==> config.mk <==
export PLATFORM = ihp-sg13g2
export DESIGN_NAME = reg_file_2r1w_flat
export DESIGN_NICKNAME = d
export VERILOG_FILES = /design/src/rtl/reg_file_2r1w_if.sv /design/src/rtl/reg_file_2r1w.sv /design/src/flat_wrapper.sv
export SDC_FILE = /design/constraint.sdc
export NUM_CORES = 2
export LEC_CHECK = 0
export BUFFER_PORTS_ARGS = -buffer_cell sg13g2_buf_4
export CAP_MARGIN = 20
export CORE_MARGIN = 35
export CORE_UTILIZATION = 35
export CTS_CLUSTER_DIAMETER = 80
export DETAILED_ROUTE_END_ITERATION = 8
export MAX_ROUTING_LAYER = Metal4
export PLACE_DENSITY = 0.6
export SYNTH_ARGS = -nofsm -noshare
export SYNTH_HDL_FRONTEND = slang
export SYNTH_SLANG_ARGS = --single-unit
==> constraint.sdc <==
create_clock -name clk -period 1.6 [get_ports clk]
set_clock_uncertainty 0.15 [all_clocks]
set_input_delay 0 -clock clk [delete_from_list [all_inputs] [get_ports clk]]
set_output_delay 0 -clock clk [all_outputs]
set_load 0.005 [all_outputs]
==> src/rtl/reg_file_2r1w_if.sv <==
// ============================================================================
// Module      : reg_file_2r1w_if
// Description : Write port and two read ports of the 2R1W register file.
// Revision    : 1.0 - initial release
// ============================================================================
`default_nettype none

interface reg_file_2r1w_if #(
  parameter int WIDTH  = 32,
  parameter int ADDR_W = 5
);
  logic                 we;
  logic [ADDR_W-1:0]    waddr;
  logic [WIDTH-1:0]     wdata;
  logic [WIDTH/8-1:0]   wbe;
  logic                 re1;
  logic [ADDR_W-1:0]    raddr1;
  logic [WIDTH-1:0]     rdata1;
  logic                 re2;
  logic [ADDR_W-1:0]    raddr2;
  logic [WIDTH-1:0]     rdata2;

  modport master (
    output we, waddr, wdata, wbe, re1, raddr1, re2, raddr2,
    input  rdata1, rdata2
  );

  modport slave (
    input  we, waddr, wdata, wbe, re1, raddr1, re2, raddr2,
    output rdata1, rdata2
  );
endinterface

`default_nettype wire

==> src/rtl/reg_file_2r1w.sv <==
// ============================================================================
// Module      : reg_file_2r1w
// Description : DEPTH x WIDTH register file, one byte-enabled write port and
//               two registered read ports. Define RF_BYPASS_EN for write-first
//               read-during-write; otherwise reads are read-first.
// Revision    : 1.0 - initial release
// ============================================================================
`default_nettype none

module reg_file_2r1w #(
  parameter int WIDTH    = 32,
  parameter int DEPTH    = 32,
  parameter int ADDR_W   = 5,
  parameter int ZERO_REG = 1
) (
  input  logic            clk,
  input  logic            reset,
  reg_file_2r1w_if.slave  rf
);

  localparam int c_NBYTES = WIDTH / 8;

  logic [WIDTH-1:0] r_mem [DEPTH];
  logic [WIDTH-1:0] r_rdata1;
  logic [WIDTH-1:0] r_rdata2;

  logic             w_waddr_ok;
  logic             w_raddr1_ok;
  logic             w_raddr2_ok;
  logic             w_wr_valid;
  logic [WIDTH-1:0] w_wold;
  logic [WIDTH-1:0] w_wmerged;
  logic [WIDTH-1:0] w_rd1;
  logic [WIDTH-1:0] w_rd2;

  // Register 0 is treated as unaddressable when hardwired to zero.
  always_comb begin
    w_waddr_ok  = (int'(rf.waddr)  < DEPTH) && !((ZERO_REG == 1) && (rf.waddr  == '0));
    w_raddr1_ok = (int'(rf.raddr1) < DEPTH) && !((ZERO_REG == 1) && (rf.raddr1 == '0));
    w_raddr2_ok = (int'(rf.raddr2) < DEPTH) && !((ZERO_REG == 1) && (rf.raddr2 == '0));
    w_wr_valid  = rf.we && w_waddr_ok;
    w_wold      = w_waddr_ok ? r_mem[rf.waddr] : '0;
  end

  generate
    for (genvar gi = 0; gi < c_NBYTES; gi++) begin : g_byte
      assign w_wmerged[8*gi +: 8] = rf.wbe[gi] ? rf.wdata[8*gi +: 8] : w_wold[8*gi +: 8];
    end
  endgenerate

  always_comb begin
    w_rd1 = w_raddr1_ok ? r_mem[rf.raddr1] : '0;
    w_rd2 = w_raddr2_ok ? r_mem[rf.raddr2] : '0;
`ifdef RF_BYPASS_EN
    // A valid write implies a valid read address, so matching is sufficient.
    if (w_wr_valid && (rf.raddr1 == rf.waddr)) begin
      w_rd1 = w_wmerged;
    end
    if (w_wr_valid && (rf.raddr2 == rf.waddr)) begin
      w_rd2 = w_wmerged;
    end
`else
`endif
  end

  always_ff @(posedge clk) begin
    if (!reset) begin
      for (int i = 0; i < DEPTH; i++) begin
        r_mem[i] <= '0;
      end
      r_rdata1 <= '0;
      r_rdata2 <= '0;
    end else begin
      if (w_wr_valid) begin
        r_mem[rf.waddr] <= w_wmerged;
      end
      if (rf.re1) begin
        r_rdata1 <= w_rd1;
      end
      if (rf.re2) begin
        r_rdata2 <= w_rd2;
      end
    end
  end

  assign rf.rdata1 = r_rdata1;
  assign rf.rdata2 = r_rdata2;

endmodule

`default_nettype wire

==> src/flat_wrapper.sv <==
// flat-port wrapper written by rule: the top's interface ports become plain ports
module reg_file_2r1w_flat 
#(
  parameter int WIDTH    = 32,
  parameter int DEPTH    = 32,
  parameter int ADDR_W   = 5,
  parameter int ZERO_REG = 1
)
  (clk, reset, rf_we, rf_waddr, rf_wdata, rf_wbe, rf_re1, rf_raddr1, rf_re2, rf_raddr2, rf_rdata1, rf_rdata2);
  reg_file_2r1w_if #(.WIDTH(WIDTH), .ADDR_W(ADDR_W)) rf_i ();
  input  logic clk;
  input  logic reset;
  input wire logic [$bits(rf_i.we)-1:0] rf_we;
  input wire logic [$bits(rf_i.waddr)-1:0] rf_waddr;
  input wire logic [$bits(rf_i.wdata)-1:0] rf_wdata;
  input wire logic [$bits(rf_i.wbe)-1:0] rf_wbe;
  input wire logic [$bits(rf_i.re1)-1:0] rf_re1;
  input wire logic [$bits(rf_i.raddr1)-1:0] rf_raddr1;
  input wire logic [$bits(rf_i.re2)-1:0] rf_re2;
  input wire logic [$bits(rf_i.raddr2)-1:0] rf_raddr2;
  output wire logic [$bits(rf_i.rdata1)-1:0] rf_rdata1;
  output wire logic [$bits(rf_i.rdata2)-1:0] rf_rdata2;
  assign rf_i.we = rf_we;
  assign rf_i.waddr = rf_waddr;
  assign rf_i.wdata = rf_wdata;
  assign rf_i.wbe = rf_wbe;
  assign rf_i.re1 = rf_re1;
  assign rf_i.raddr1 = rf_raddr1;
  assign rf_i.re2 = rf_re2;
  assign rf_i.raddr2 = rf_raddr2;
  assign rf_rdata1 = rf_i.rdata1;
  assign rf_rdata2 = rf_i.rdata2;
  reg_file_2r1w #(.WIDTH(WIDTH), .DEPTH(DEPTH), .ADDR_W(ADDR_W), .ZERO_REG(ZERO_REG)) u_core (.clk(clk), .reset(reset), .rf(rf_i));
endmodule
==> impl_metrics.env <==
export IMPL_grt_max_degree=17
export IMPL_vdd_drop_max_mv=16.3
export IMPL_fmax_mhz=581
export IMPL_cap_violations=0
export IMPL_layout_core_utilization_pct=41.5
export IMPL_metal3_length_mm=139
export IMPL_synth_compound_area_share_pct=12.1
export IMPL_worst_pin_slew_ns=0.421
export IMPL_hold_class="in -> reg"
export IMPL_drc=0
export IMPL_ys_flop_type="dfrbpq_1"
export IMPL_nWellTaps=0
export IMPL_tns_ns=-1.38
export IMPL_setup_viol=30
export IMPL_layout_common_cells="o21ai_1 (1150), dfrbpq_1 (1056), tiehi (1056)"
export IMPL_clk_latency_ns=0.45
export IMPL_vias_per_cell=6.85
export IMPL_syn_area_mm2=0.113
export IMPL_ys_seq_area_share_pct=45.9
export IMPL_cts_buffer_depth=4
export IMPL_drt_antenna_violating_nets=0
export IMPL_cts_max_level=5
export IMPL_top_layer="Metal4"
export IMPL_place_hpwl_mm=242
export IMPL_die_area_mm2=0.406
export IMPL_synth_simple_area_share_pct=13.5
export IMPL_area_delta_synth_final_pct=17.5
export IMPL_fin_ws_ns=-0.121
export IMPL_metal2Wirelength_mm=149
export IMPL_cts_root_buf="buf_16"
export IMPL_fin_crit_ns=1.72
export IMPL_power_density_mw_per_mm2=508
export IMPL_ys_warnings_count=1
export IMPL_drive_gt1_share_pct=14.2
export IMPL_cellLeakagePower_uw=12.6
export IMPL_arrival_ns=1.88
export IMPL_row_count=149
export IMPL_setup_worst_path_end_class="register"
export IMPL_initial_core_util_pct=35.3
export IMPL_crit_path_max_incr_delay_ns=0.45
export IMPL_cts_tree="built"
export IMPL_grt_overflow=0
export IMPL_grt_pass1_wl_mm=431
export IMPL_cp_max_fo=8
export IMPL_violations="max-fanout violations, negative setup slack"
export IMPL_drtIter0Drc=3553
export IMPL_rsz0062_at_grt="no"
export IMPL_core_area_mm2=0.320
export IMPL_fin_nets=7492
export IMPL_synth_cell_type_count=40
export IMPL_slew_headroom_pct=83.2
export IMPL_antenna_found_initial=2
export IMPL_clk_pin_slew_ns=0.02
export IMPL_firstDrtPassIters=5
export IMPL_critPathKind="in -> reg"
export IMPL_numCtsBuffers=184
export IMPL_gp_congestion=0.621
export IMPL_outcome="finished with violations"
export IMPL_mostFrequentLayoutCell="o21ai_1"
export IMPL_final_max_slew_viol_count=0
export IMPL_dr_wl_metal4_mm=16.5
export IMPL_path_cells="buf_4 -> dlygate4sd3_1 -> buf_2 -> dlygate4sd3_1 -> nor3_1 -> buf_4 -> buf_1 -> a221oi_1 -> a221oi_1"
export IMPL_synth_xor_area_share_pct=0
export IMPL_critPathLaunchType="primary input"
export IMPL_wirelength_mm=305
export IMPL_cp_required_ns=1.76
export IMPL_synth_cells=5509
export IMPL_antenna_cells=0
export IMPL_critPathSlowestCell="dlygate4sd3_1"
export IMPL_die_w_um=638
export IMPL_io_buffers=119
export IMPL_preCtsSetupSlack_ns=-0.240
export IMPL_route_vias_total=51100
export IMPL_avgSynthCellArea_um2=20.5
export IMPL_clkSinkCount=1056
export IMPL_synth_comb_area_leader="multiplexers"
export IMPL_finalHoldViolations=0
export IMPL_first_global_vias=51000
export IMPL_die_h_um=638
export IMPL_track_usage_pct=12.8
export IMPL_fin_crit_sh_pct=108
export IMPL_synth_mux_area_fraction_pct=16.5
export IMPL_wire_per_inst_um=40.9
export IMPL_pin_count=120
export IMPL_fanout_violations=1
export IMPL_ys_seq_elements=1056
-- per-layer routing --
layer | vias to the layer above | global-route usage (%)
Metal2 | 24700 | 21.8
Metal4 | 0 | 0.422
Metal1 | 24500 | -
Metal3 | 1859 | 15.7
Metal5 | - | -
-- worst max-delay path, delay by kind of cell --
kind	cells	cell delay, ns
buf+inv	6	1.45
simple gates	1	0.19
compound gates	2	0.23
-- where the power goes --
group          switching, uW  internal [uW]
registers                134          36000
clock network           8840          17500
logic                   2570           2290
-- metrics by stage --
stage	instance area, um^2	power [uW]	instances	hold slack, ns
2_1_floorplan	120000	39500	6564	-0.0311
5_1_grt	132000	68600	7452	-0.000435
6_report	132000	67300	7452	0.0598
3_5_place_dp	122000	41000	7159	0.0891
4_1_cts	132000	67200	7442	0.00255
3_3_place_gp	122000	41000	7155	0.0869
-- cell usage after synthesis, types with 40 or more instances --
cell type,instances,area (um^2)
mux4_1,387,14700
nor2_1,89,646
nand2_1,115,835
nand2b_1,101,916
buf_16,45,2040
nand3_1,1000,9070
inv_1,40,218
a21oi_1,52,472
buf_8,342,8070
buf_1,222,1610
buf_4,73,1060
o21ai_1,1150,10400
buf_2,56,508
a221oi_1,122,1770
mux2_1,214,3880
nor2b_1,53,481
nand2_2,119,1300
nor3_1,45,408
a22oi_1,70,759
dfrbpq_1,1056,51700
-- final cells by class --
type	count	area, um^2
clock buffer	192	8710
inverter	43	240
fill	18900	187000
tie	1056	7660
sequential	1056	51700
timing repair buffer	1424	16600
multi-input combinational	3671	47500
clock inverter	10	68.9
-- state kept, by name, indices dropped and copies added, names as in the netlist --
name / cells
u_core.r_mem: 992
u_core.rf.rdata1: 32
u_core.rf.rdata2: 32
-- worst paths after layout --
kind                            slack [ns]  depth (start not counted)                  from              endpoint
worst min register to register        0.14                          2  u_core.rf.rdata2[20]  u_core.rf.rdata2[20]
worst min-delay path                  0.06                          7                 reset  u_core.r_mem[18][12]
worst max register to register        0.17                          6    u_core.r_mem[2][1]   u_core.rf.rdata2[1]
worst max-delay path                 -0.12                          9          rf_raddr1[3]  u_core.rf.rdata1[31]
-- cell families (layout without fill, tap and decap cells) --
group,count (synthesis),count (layout)
simple gates,1657,1657
flops,1056,1056
other cells,1,1056
compound gates,1413,1413
mux,601,601
buf+inv,781,1669
-- timing repair --
| action | in CTS | in global routing |
|---|---|---|
| hold buffers | 81 | 11 |
| gates resized for setup | 0 | 7 |
| endpoints found under the hold margin | 945 | 17 |
| endpoints found under the setup margin | 0 | 18 |
| setup buffers | 0 | 1 |
Power figures use the tool's default switching activity.
